==> config.mk <==
export PLATFORM = ihp-sg13g2
export DESIGN_NAME = usb_crc_rx_check
export DESIGN_NICKNAME = d
export VERILOG_FILES = /design/src/rtl/usb_crc_pkg.sv /design/src/rtl/crc_lfsr_step.sv /design/src/rtl/usb_crc_rx_check.sv
export SDC_FILE = /design/constraint.sdc
export NUM_CORES = 1
export LEC_CHECK = 0
export BUFFER_PORTS_ARGS = -buffer_cell sg13g2_buf_2
export CORE_ASPECT_RATIO = 1.25
export CORE_MARGIN = 20
export CORE_UTILIZATION = 35
export DETAILED_ROUTE_END_ITERATION = 10
export SYNTH_ARGS = -nofsm -noshare
export SYNTH_HDL_FRONTEND = slang
export SYNTH_SLANG_ARGS = --single-unit
==> constraint.sdc <==
create_clock -name clk -period 1.35 [get_ports clk]
set_clock_uncertainty 0.2 [all_clocks]
set_input_delay 0.27 -clock clk [delete_from_list [all_inputs] [get_ports clk]]
set_output_delay 0.27 -clock clk [all_outputs]
set_load 0.005 [all_outputs]
==> src/rtl/usb_crc_pkg.sv <==
// Shared USB CRC constants and the receive-checker state type.
package usb_crc_pkg;

  typedef enum logic [1:0] {
    CRC_IDLE,
    CRC_SKIP,
    CRC_CALC
  } crc_state_e;

  // Polynomials are MSB-first with the x^WIDTH term implicit.
  localparam logic [4:0]  CRC5_POLY     = 5'h05;
  localparam logic [4:0]  CRC5_RESIDUE  = 5'b01100;
  localparam logic [15:0] CRC16_POLY    = 16'h8005;
  localparam logic [15:0] CRC16_RESIDUE = 16'h800D;

  // Sync byte plus PID byte precede the CRC-covered fields.
  localparam int unsigned USB_SKIP_BITS = 16;

endpackage

==> src/rtl/crc_lfsr_step.sv <==
// One serial step of an MSB-first CRC LFSR; also used by the transmit-side generator.
module crc_lfsr_step #(
  parameter int unsigned      WIDTH = 16,
  parameter logic [WIDTH-1:0] POLY  = '0
) (
  input  logic [WIDTH-1:0] crc_in,
  input  logic             bit_in,
  output logic [WIDTH-1:0] crc_out
);

  logic fb;

  // Shift left and fold in the polynomial when the outgoing bit differs from the input bit.
  always_comb begin
    fb      = bit_in ^ crc_in[WIDTH-1];
    crc_out = {crc_in[WIDTH-2:0], 1'b0} ^ (fb ? POLY : '0);
  end

endmodule

==> src/rtl/usb_crc_rx_check.sv <==
// Receive-side USB CRC checker: skips sync+PID, runs the LFSR over unstuffed payload bits,
// and issues a one-cycle verdict after EOP together with bit count and overflow status.
module usb_crc_rx_check
  import usb_crc_pkg::*;
#(
  parameter int unsigned      WIDTH     = 16,
  parameter logic [WIDTH-1:0] POLY      = WIDTH'(CRC16_POLY),
  parameter logic [WIDTH-1:0] INIT      = '1,
  parameter logic [WIDTH-1:0] RESIDUE   = WIDTH'(CRC16_RESIDUE),
  parameter int unsigned      SKIP_BITS = USB_SKIP_BITS,
  parameter int unsigned      MAX_BITS  = 8208,
  parameter int unsigned      CNT_W     = $clog2(MAX_BITS + 1)
) (
  input  logic             clk,
  input  logic             rst,
  input  logic             en,
  input  logic             serial_in,
  input  logic             is_stuffed,
  input  logic             in_transmission,
  input  logic             end_transmission,
  output logic             crc_valid,
  output logic             crc_ok,
  output logic [WIDTH-1:0] crc_reg,
  output logic [CNT_W-1:0] bit_count,
  output logic             overflow
);

  localparam int unsigned SkipW = $clog2(SKIP_BITS + 1);

  crc_state_e       state_q, state_d;
  logic [SkipW-1:0] skip_cnt_q, skip_cnt_d;
  logic [WIDTH-1:0] crc_q, crc_d, crc_next;
  logic [CNT_W-1:0] bit_count_q, bit_count_d;
  logic             overflow_q, overflow_d;
  logic             crc_ok_q, crc_ok_d;
  logic             crc_valid_q, crc_valid_d;
  logic             bit_strobe, eop_strobe;

  // EOP takes priority over a data bit offered in the same bit time.
  assign bit_strobe = en & in_transmission & ~is_stuffed & ~end_transmission;
  assign eop_strobe = en & end_transmission;

  crc_lfsr_step #(
    .WIDTH (WIDTH),
    .POLY  (POLY)
  ) u_step (
    .crc_in  (crc_q),
    .bit_in  (serial_in),
    .crc_out (crc_next)
  );

  // Next-state: packet framing, skip/bit counting, LFSR update and verdict.
  always_comb begin
    state_d     = state_q;
    skip_cnt_d  = skip_cnt_q;
    crc_d       = crc_q;
    bit_count_d = bit_count_q;
    overflow_d  = overflow_q;
    crc_ok_d    = crc_ok_q;
    crc_valid_d = 1'b0;
    unique case (state_q)
      CRC_IDLE: begin
        // First bit of a packet is also skip bit 1; EOP here is ignored.
        if (bit_strobe) begin
          state_d     = (SKIP_BITS > 1) ? CRC_SKIP : CRC_CALC;
          skip_cnt_d  = SkipW'(1);
          crc_d       = INIT;
          bit_count_d = '0;
          overflow_d  = 1'b0;
          crc_ok_d    = 1'b0;
        end
      end
      CRC_SKIP: begin
        if (eop_strobe) begin
          // Runt packet: never reached the CRC-covered fields.
          state_d     = CRC_IDLE;
          crc_valid_d = 1'b1;
          crc_ok_d    = 1'b0;
        end else if (bit_strobe) begin
          skip_cnt_d = skip_cnt_q + SkipW'(1);
          if (skip_cnt_q == SkipW'(SKIP_BITS - 1)) begin
            state_d = CRC_CALC;
          end
        end
      end
      CRC_CALC: begin
        if (eop_strobe) begin
          state_d     = CRC_IDLE;
          crc_valid_d = 1'b1;
          crc_ok_d    = ~overflow_q & (bit_count_q >= CNT_W'(WIDTH)) & (crc_q == RESIDUE);
        end else if (bit_strobe) begin
          if (bit_count_q == CNT_W'(MAX_BITS)) begin
            overflow_d = 1'b1;
          end else begin
            crc_d       = crc_next;
            bit_count_d = bit_count_q + CNT_W'(1);
          end
        end
      end
      default: state_d = CRC_IDLE;
    endcase
  end

  // State registers with synchronous reset.
  always_ff @(posedge clk) begin
    if (rst) begin
      state_q     <= CRC_IDLE;
      skip_cnt_q  <= '0;
      crc_q       <= INIT;
      bit_count_q <= '0;
      overflow_q  <= 1'b0;
      crc_ok_q    <= 1'b0;
      crc_valid_q <= 1'b0;
    end else begin
      state_q     <= state_d;
      skip_cnt_q  <= skip_cnt_d;
      crc_q       <= crc_d;
      bit_count_q <= bit_count_d;
      overflow_q  <= overflow_d;
      crc_ok_q    <= crc_ok_d;
      crc_valid_q <= crc_valid_d;
    end
  end

  assign crc_valid = crc_valid_q;
  assign crc_ok    = crc_ok_q;
  assign crc_reg   = crc_q;
  assign bit_count = bit_count_q;
  assign overflow  = overflow_q;

endmodule

==> flow_metrics.tcl, run 1 <==
set metrics [dict create \
    largest_reg_flops 16 \
    drive_gt1_share_pct 20.5 \
    wl_per_cell_um 21.9 \
    worstSkewPairLatency_ns 0.23 \
    slew_headroom_pct 91.0 \
    cp_top_family "simple AND/OR/NAND/NOR gates" \
    coreArea_sq_um 11400 \
    port_buffers 39 \
    rows 31 \
    ys_seq_elements 40 \
    finalWeightedCongestion 0.520 \
    cp-start-kind "flop" \
    peakVddDrop_mv 3.68 \
    insertedDiodeCount 0 \
    cts.clk_slew.worst_paths_ns 0.04 \
    grt_pass1_wl_mm 13.9 \
    hold_violations 0 \
    powerDensity_nw_per_um2 395 \
    grt_pass1_vias 2251 \
    h-tree-depth 3 \
    numCtsBuffers 9 \
    period_share_pct 96.9 \
    critPathMaxStageDelay_ns 0.21 \
    wl_mm 8.66 \
    avgViaCountPerCell 5.63 \
    die_h_um 162 \
    worst_pin_slew_ns 0.226 \
    nets 404 \
    max_freq_ghz 0.765 \
    slew_violations 0 \
    ant_nets 0 \
    syn_area_per_cell_sq_um 16.0 \
    antenna_found_initial 0 \
    drtIter0Drc 123 \
    drc 0 \
    register_area_sq_um 1960 \
    dp_cells 380 \
    crit_type "flop to flop" \
    arrival_ns 1.21 \
    path_max_fanout 6 \
    globalRouteOverflowTotal 0 \
    fin_cells 395 \
    multi_input_area_sq_um 1950 \
    cts.path.max_buffers 2 \
    fin_tns_setup_ns 0 \
    cts_root_buffer "buf_4" \
    holdBufCountCts 0 \
    cp.required_ns 1.25 \
    dieArea_sq_um 22300 \
    pin_count 40 \
    grt_use_total_pct 5.52 \
    grt_max_degree 9 \
    vias 2224 \
    utilization_pct 47.6 \
    ys_warn_count 1 \
    fanout_violations 0 \
    cts_tree "built" \
    p_leak_nw 393 \
    start_util_pct 36.6 \
    status "finished clean" \
    hold_ws_ns 0.107 \
    place_hpwl_mm 6.78 \
    synthesis.area_sq_um 4160 \
    crit_chain "nor4_2 > buf_2 > nand4_1 > buf_4 > buf_1 > and4_1 > o21ai_1" \
    cts.sinks 40 \
    total_power_w 0.00214 \
    cap_viol_max_count 0 \
    synth-main-ff-cell "dfrbpq_1" \
    n_fill_cell 695 \
    setup_violations 0 \
    die_x_um 137 \
    critical-path-slowest-cell "dfrbpq_2" \
    hp-class "flop to flop" \
    syn2layout_area_growth_pct 30.0 \
    drt_pass1_iterations 4 \
    synth.distinct_cells 31 \
    ys_seq_area_share_pct 47.1 \
    num_tap_cells 0 \
    syn_inst 260 \
    end_kind "flop" \
    period_needed_ns 1.31 \
    critical_path_buf_inv_count 3 \
]
[metrics by stage]
step	instance area (sq um)	setup slack [ns]
final	5410	0.0421
after global routing	5410	-0.00469
after CTS	5330	0.00408
after detailed placement	5180	-0.229
after global placement	5170	-0.0691
after floorplan	4440	-0.0217
[tightest hold or removal path: stages, from the launching register on]
cell and delay (ns):
dfrbpq_1 0.19, a21oi_1 0.05, nor2_1 0.03
[synthesized netlist by cell type, types with 2 or more instances]
master,n,share of area [%]
buf_4,6,2.1
dfrbpq_1,40,47
nand2b_1,4,0.87
a21oi_1,12,2.6
nor3_1,23,5.0
inv_1,14,1.8
or4_1,5,1.7
or2_1,3,0.65
nand2_1,13,2.3
and4_1,3,1.0
buf_2,4,0.87
xnor2_1,8,2.8
nor4_2,2,1.0
buf_1,8,1.4
nand3_1,17,3.7
nand4_1,17,4.5
or3_1,3,0.92
nor4_1,13,3.4
o21ai_1,22,4.8
nand3b_1,4,1.2
and2_1,4,0.87
nor2_1,16,2.8
mux2_1,7,3.1
nor2b_1,5,1.1
[layout make-up]
type,instances,area share (%)
clock buffers,9,2.42
inverters,14,1.41
multi-input cells,186,36.1
flip-flops and latches,40,36.3
tie cells,40,5.37
repair buffers,106,18.4
[placed cells by master (no fill, tap or decap), types with 4 or more instances in the layout]
master    Yosys  routed
or4_1         5       5
nor3_1       23      22
xnor2_1       8       8
inv_1        14      14
buf_8         1       4
nor4_1       13      10
nand2_1      13      13
nand3_1      17      17
nor2_1       16      16
nand3b_1      4       4
buf_1         8      43
and2_1        4       4
a21oi_1      12      12
nor2b_1       5       5
buf_4         6      19
buf_2         4      49
nand4_1      17      17
mux2_1        7       7
tiehi         1      40
o21ai_1      22      22
nor4_2        2       5
dfrbpq_1     40      38
nand2b_1      4       4
[where the power goes]
| group | switching [W] | internal [W] |
|---|---|---|
| Sequential | 0.000000906 | 0.00153 |
| Clock | 0.000260 | 0.000244 |
| Combinational | 0.0000585 | 0.0000407 |
[path summary, 6_finish.rpt]
check,start,end,slack (ns),cells past startpoint
worst max-delay path,bit_count[1],crc_reg[0],0.04,7
worst min-delay path,overflow,overflow,0.11,2
worst max register to register,bit_count[1],crc_reg[0],0.04,7
worst min register to register,overflow,overflow,0.11,2
[kinds of logic (layout without fill, tap and decap cells)]
kind of cell	after synthesis	after routing	synth area share [%]
AND/OR/NAND/NOR	134	134	31.8
flip-flops	40	40	47.1
AO/OA/AOI/OAI	36	36	7.98
buffers and inverters	33	129	6.76
XOR/XNOR	9	9	3.14
multiplexers	7	7	3.05
other	1	40	0.175
[timing repair]
action | 4_1_cts | 5_1_grt
gates resized for setup | 3 | 8
endpoints found under the setup margin | 14 | 17
gates cloned | 0 | 0
setup buffers | 0 | 6
pin swaps | 0 | 7
[per-layer routing]
layer / GRT usage [%] / part of all wire, % / wire length, um / vias to the layer above
Metal1: - / - / - / 1201
Metal2: 14.9 / 56 / 4890 / 989
Metal3: 8.09 / 42 / 3600 / 34
Metal4: 0 / 1.9 / 166 / 0
Metal5: 0 / 0 / 0 / -
No activity file was read; power rests on OpenSTA's default activity.
==> run 2, diff against run 1 <==
--- a/config.mk
+++ b/config.mk
@@ -6,7 +6,7 @@
 export NUM_CORES = 1
 export LEC_CHECK = 0
 export BUFFER_PORTS_ARGS = -buffer_cell sg13g2_buf_2
-export CORE_ASPECT_RATIO = 1.25
+export CORE_ASPECT_RATIO = 1.4
 export CORE_MARGIN = 20
 export CORE_UTILIZATION = 35
 export DETAILED_ROUTE_END_ITERATION = 10
==> run 2 against run 1 <==
Register-to-register slack is essentially flat. Global-route usage barely moved. Via count down 1.4%. Critical endpoint is now bit_count[0]. Largest power group unchanged.
==> flow_metrics.tcl, run 2 (same netlist as run 1, synthesis figures left out) <==
set metrics [dict create \
    p_switching_w 0.000321 \
    r2r_setup_slack_ns 0.05 \
    crit_chain "nor4_2 > buf_2 > nand4_1 > buf_4 > buf_1 > buf_1 > nand3_1 > a21oi_1" \
    worst_pin_slew_ns 0.264 \
    path_max_fanout 5 \
    cp.required_ns 1.26 \
    arrival_ns 1.20 \
    num_tap_cells 0 \
    insertedDiodeCount 0 \
    fanout_violations 0 \
    wl_mm 8.71 \
    r2r_start "bit_count[3]" \
    drive_gt1_share_pct 20.4 \
    cts_tree "built" \
    dieArea_sq_um 22300 \
    peakVddDrop_mv 3.48 \
    rsz0062_at_grt "true" \
    cp_top_family "buffers and inverters" \
    worstRegToRegCells 8 \
    grt_pass1_vias 2164 \
    port_buffers 39 \
    vias 2192 \
    avgViaCountPerCell 5.65 \
    slew_violations 0 \
    antenna_found_initial 0 \
    die_h_um 169 \
    die_x_um 132 \
    sw_frac_of_total_pct 15.0 \
    crit_top_cell "buf_1" \
    worstSkewPairLatency_ns 0.23 \
    place_hpwl_mm 6.96 \
    cts.path.max_buffers 2 \
    period_needed_ns 1.30 \
    layout_commonest_cell "buf_2" \
    p_clk_share_pct 23.7 \
    max_freq_ghz 0.772 \
    cap_viol_max_count 0 \
    slew_headroom_pct 89.5 \
    rows 33 \
    intPower_w 0.00181 \
    setup_ws_ns 0.0549 \
    min_path_cells 2 \
    p_comb_share_pct 4.4 \
    hold_ws_ns 0.0433 \
    critPathMaxStageDelay_ns 0.20 \
    start_util_pct 36.4 \
    period_share_pct 95.9 \
    drc 0 \
    cp.depth 8 \
    end_kind "flop" \
    nets 397 \
    cp-start-kind "flop" \
    largest_reg_flops 16 \
    crit_type "flop to flop" \
    grt_max_degree 9 \
    grt_pass1_wl_mm 13.7 \
    coreArea_sq_um 11400 \
    pin_count 40 \
    cts_root_buffer "buf_4" \
    setup_violations 0 \
    syn2layout_area_growth_pct 28.1 \
    finalWeightedCongestion 0.499 \
    wl_per_cell_um 22.4 \
    drtIter0Drc 120 \
    cts.clk_slew.worst_paths_ns 0.04 \
    grt_use_total_pct 5.54 \
    power.share.sequential_pct 71.8 \
    critical_path_buf_inv_count 4 \
    crit_start "bit_count[3]" \
    numCtsBuffers 9 \
    min_from "rst" \
    p_leak_nw 400 \
    holdBufCountCts 0 \
    hold_violations 0 \
    powerDensity_nw_per_um2 401 \
    ant_nets 0 \
    status "finished clean" \
    critical-path-slowest-cell "dfrbpq_2" \
    drt_pass1_iterations 4 \
    post-place-ws_ns -0.113 \
    final_cell_mix "buf_2, tiehi, buf_1" \
    h-tree-depth 3 \
    cts.sinks 40 \
    globalRouteOverflowTotal 0 \
    hp-class "primary input to flop" \
]
-- run 2: cell types whose count changed in the layout (fill, tap and decap cells not counted) --
cell      delta
buf_1        -5
buf_4        -1
dfrbpq_2     +1
dfrbpq_1     -1
buf_8        -1
nor3_2       -1
nor3_1       +1
-- run 2: path summary, 6_finish.rpt --
path                   to
max reg2reg  bit_count[0]
max          bit_count[0]
min reg2reg      overflow
min            state_q[1]
-- run 2: area by class of cell --
cell class / instances / area [sq um]
tie cells: 40 / 290
inverters: 14 / 76.2
multi-input cells: 186 / 1940
clock buffers: 9 / 131
repair buffers: 99 / 922
fillers: 714 / 6110
flip-flops and latches: 40 / 1970
-- run 2: timing repair --
item,in CTS,in global routing
setup buffers,0,3
resized for setup,2,6
setup endpoints to repair,15,17
hold endpoints to repair,0,0
pin swaps,0,8
-- run 2: power groups by stage --
stage	sequential, W	clock (W)	combinational [W]
final	0.00153	0.000507	0.0000944
after floorplan	0.00155	0	0.0000615
after detailed placement	0.00155	0	0.0000922
after CTS	0.00153	0.000527	0.0000924
after global placement	0.00155	0	0.0000900
after global routing	0.00153	0.000567	0.000105
-- run 2: layer usage --
| metal | GRT usage, % | wire length, um |
|---|---|---|
| Metal5 | 0 | 0 |
| Metal2 | 15.6 | 5160 |
| Metal3 | 7.64 | 3420 |
| Metal4 | 0 | 127 |
-- run 2: stage by stage --
step / cells / cell area, sq um / total power, W / TNS (ns) / utilization [%]
global route: 388 / 5330 / 0.00220 / -0.0571 / 46.6
detailed placement: 376 / 5130 / 0.00164 / -2.35 / 44.9
CTS: 385 / 5290 / 0.00215 / 0 / 46.2
floorplan: 299 / 4440 / 0.00161 / -0.151 / -
global placement: 376 / 5130 / 0.00164 / -2.07 / 44.9
finish: 388 / 5330 / 0.00214 / 0 / 46.6
-- run 2: worst reg2reg max path, delay by kind of cell (launching register included) --
family                 cells  stage delay, ns
AOI/OAI and AO/OA          1            0.06
buffers and inverters      4            0.39
DFF                        1            0.20
and+or+nand+nor            3            0.33
==> run 3, diff against run 2 <==
--- a/config.mk
+++ b/config.mk
@@ -5,6 +5,7 @@
 export SDC_FILE = /design/constraint.sdc
 export NUM_CORES = 1
 export LEC_CHECK = 0
+export ABC_AREA = 1
 export BUFFER_PORTS_ARGS = -buffer_cell sg13g2_buf_2
 export CORE_ASPECT_RATIO = 1.4
 export CORE_MARGIN = 20
==> run 3 against run 2 <==
The flow now finishes with violations (negative setup slack). Design area down 4.7%. Synthesized area down 11%. Non-clock buffer count up 11. Largest cell class unchanged. Routed wire length down 14%. Sequential share of layout area up 1.9 points. Global-route usage down 0.28 points. Combinational power up 51%. Die area down 8.4%. Clock-buffer cell count unchanged. Critical endpoint is now bit_count[9]. Highest routed layer unchanged. Largest power group unchanged.
==> flow_metrics.tcl, run 3 <==
set metrics [dict create \
    status "finished, violations left" \
    violations "negative setup slack" \
    synthXorXnorAreaFrac_pct 0.394 \
    p_leak_nw 334 \
    syn2layout_area_growth_pct 37.9 \
    fin_cells 398 \
    cp-start-kind "flop" \
    critical-path-slowest-cell "dfrbpq_1" \
    synthesis.area_sq_um 3680 \
    hold_ws_ns 0.115 \
    h-tree-depth 3 \
    fin_tns_setup_ns -0.0266 \
    synth_top_area_share_pct 53.2 \
    syn_inst 246 \
    final_cell_mix "buf_1, buf_2, tiehi" \
    cts.path.max_buffers 2 \
    setup_ws_ns -0.0240 \
    utilization_pct 50.1 \
    ys_warn_count 1 \
    synth-main-ff-cell "dfrbpq_1" \
    route.top_layer_used "Metal4" \
    cap_viol_max_count 0 \
    end_kind "flop" \
    synth_common_cells "dfrbpq_1, inv_1, nor2_1, a21oi_1, o21ai_1" \
    cts.clk_slew.worst_paths_ns 0.04 \
    yosysMostFrequentCell "dfrbpq_1" \
    grt_max_degree 9 \
    crit_type "flop to flop" \
    coreArea_sq_um 10100 \
    path_max_fanout 3 \
    fanout_violations 0 \
    hp-class "flop to flop" \
    avgViaCountPerCell 5.14 \
    cp_top_family "simple AND/OR/NAND/NOR gates" \
    period_needed_ns 1.37 \
    powerDensity_nw_per_um2 438 \
    crit_chain "buf_1 > nor2_1 > nand2_2 > nor2_2 > buf_1 > nand3_1 > nand3_1 > buf_1 > nor3_2 > buf_1 > buf_1 > nor3_2" \
    cp.required_ns 1.26 \
    antenna_found_initial 0 \
    finalWeightedCongestion 0.490 \
    ys_seq_elements 40 \
    cts_root_buffer "buf_4" \
    dp_cells 380 \
    synth_area_leaders "dfrbpq_1, a21oi_1, o21ai_1" \
    rsz0062_at_grt "true" \
    final_area_sq_um 5080 \
    wl_per_cell_um 18.9 \
    slew_headroom_pct 91.3 \
    start_util_pct 36.4 \
    arrival_ns 1.28 \
    globalRouteOverflowTotal 0 \
    layout_commonest_cell "buf_1" \
    peakVddDrop_mv 3.80 \
    synth_compound_area_share_pct 13.3 \
    period_share_pct 102 \
    nets 407 \
    worstSkewPairLatency_ns 0.23 \
    grt_use_total_pct 5.26 \
    setup_violations 2 \
    insertedDiodeCount 0 \
    numCtsBuffers 9 \
    hold_violations 0 \
    dr_wl_metal4_um 368 \
    worst_pin_slew_ns 0.218 \
    n_fill_cell 621 \
    placed_area_sq_um 4750 \
    ys_seq_area_share_pct 53.2 \
    critical_path_buf_inv_count 5 \
    yosys.area_share.simple_pct 25.4 \
    wl_mm 7.52 \
    max_freq_ghz 0.728 \
    dieArea_sq_um 20400 \
    num_tap_cells 0 \
    drc 0 \
    slew_violations 0 \
    rows 31 \
    synth.distinct_cells 23 \
    drtIter0Drc 109 \
    wirelength_metal2_mm 4.12 \
    crit_top_cell "buf_1" \
    pin_count 40 \
    syn_area_per_cell_sq_um 15.0 \
    largest_reg_flops 16 \
    critPathMaxStageDelay_ns 0.19 \
    wl_metal3_mm 3.03 \
    ant_nets 0 \
    place_hpwl_mm 6.05 \
    synth_top_area_cell "dfrbpq_1" \
    port_buffers 39 \
    die_h_um 161 \
    vias 2044 \
    synth_comb_area_leader "simple AND/OR/NAND/NOR gates" \
    drive_gt1_share_pct 23.9 \
    grt_pass1_wl_mm 11.8 \
    drt_pass1_iterations 4 \
    cts_tree "built" \
    synthMuxAreaShare_pct 0 \
    cts.sinks 40 \
    grt_pass1_vias 1956 \
    die_x_um 127 \
]
## run 3: changes by cell type after synthesis, moves of 5 or more
| cell | delta |
|---|---|
| inv_1 | +24 |
| or4_1 | -5 |
| nand4_1 | -13 |
| nor4_1 | -10 |
| nand2_1 | +5 |
| xnor2_1 | -7 |
| nor3_1 | -7 |
| nor2_1 | +14 |
| a21oi_1 | +16 |
| mux2_1 | -7 |
## run 3: logic make-up (layout without fill, tap and decap cells)
kind of cell	Yosys count	in the layout
flip-flops	40	40
buffers and inverters	45	158
other	1	40
AND/OR/NAND/NOR	105	105
AO/OA/AOI/OAI	54	54
XOR/XNOR	1	1
## run 3: final cells by class
class | instances | area, sq um | share of cell area [%]
inverters | 39 | 220 | 4.32
flip-flops and latches | 40 | 1970 | 38.7
multi-input cells | 160 | 1490 | 29.4
repair buffers | 110 | 976 | 19.2
clock buffers | 9 | 131 | 2.57
tie cells | 40 | 290 | 5.72
## run 3: through the flow
step / setup slack [ns] / power [W]
final: -0.0240 / 0.00223
after global routing: -0.120 / 0.00231
after CTS: -0.00505 / 0.00224
after detailed placement: -0.198 / 0.00173
after global placement: -0.225 / 0.00173
after floorplan: -0.0719 / 0.00167
## run 3: path summary, 6_finish.rpt
check	from	end	slack, ns	cells past startpoint
hold / removal	skip_cnt_q[1]	skip_cnt_q[1]	0.11	2
hold reg to reg	skip_cnt_q[1]	skip_cnt_q[1]	0.11	2
setup reg to reg	bit_count[2]	bit_count[9]	-0.02	12
setup / recovery	bit_count[2]	bit_count[9]	-0.02	12
## run 3: per-layer routing
layer,global-route usage [%],up-vias
Metal4,0.206,0
Metal2,14.2,864
Metal5,0,-
Metal1,-,1118
Metal3,7.48,62
## run 3: worst min-delay path: stages (launching register included)
cell and delay [ns]:
dfrbpq_1 0.19, a21oi_1 0.05, nor3_1 0.04
## run 3: what timing repair did
action / in CTS / in global routing
setup endpoints to repair: 20 / 31
hold buffers: 0 / 0
setup buffers: 9 / 2
pin swaps: 9 / 9
gates resized for setup: 12 / 21
## run 3: power by group
| group | switching (W) | internal (W) | total (W) |
|---|---|---|---|
| clock | 0.000253 | 0.000244 | 0.000497 |
| sequential | 0.0000130 | 0.00157 | 0.00159 |
| combinational | 0.0000833 | 0.0000598 | 0.000143 |
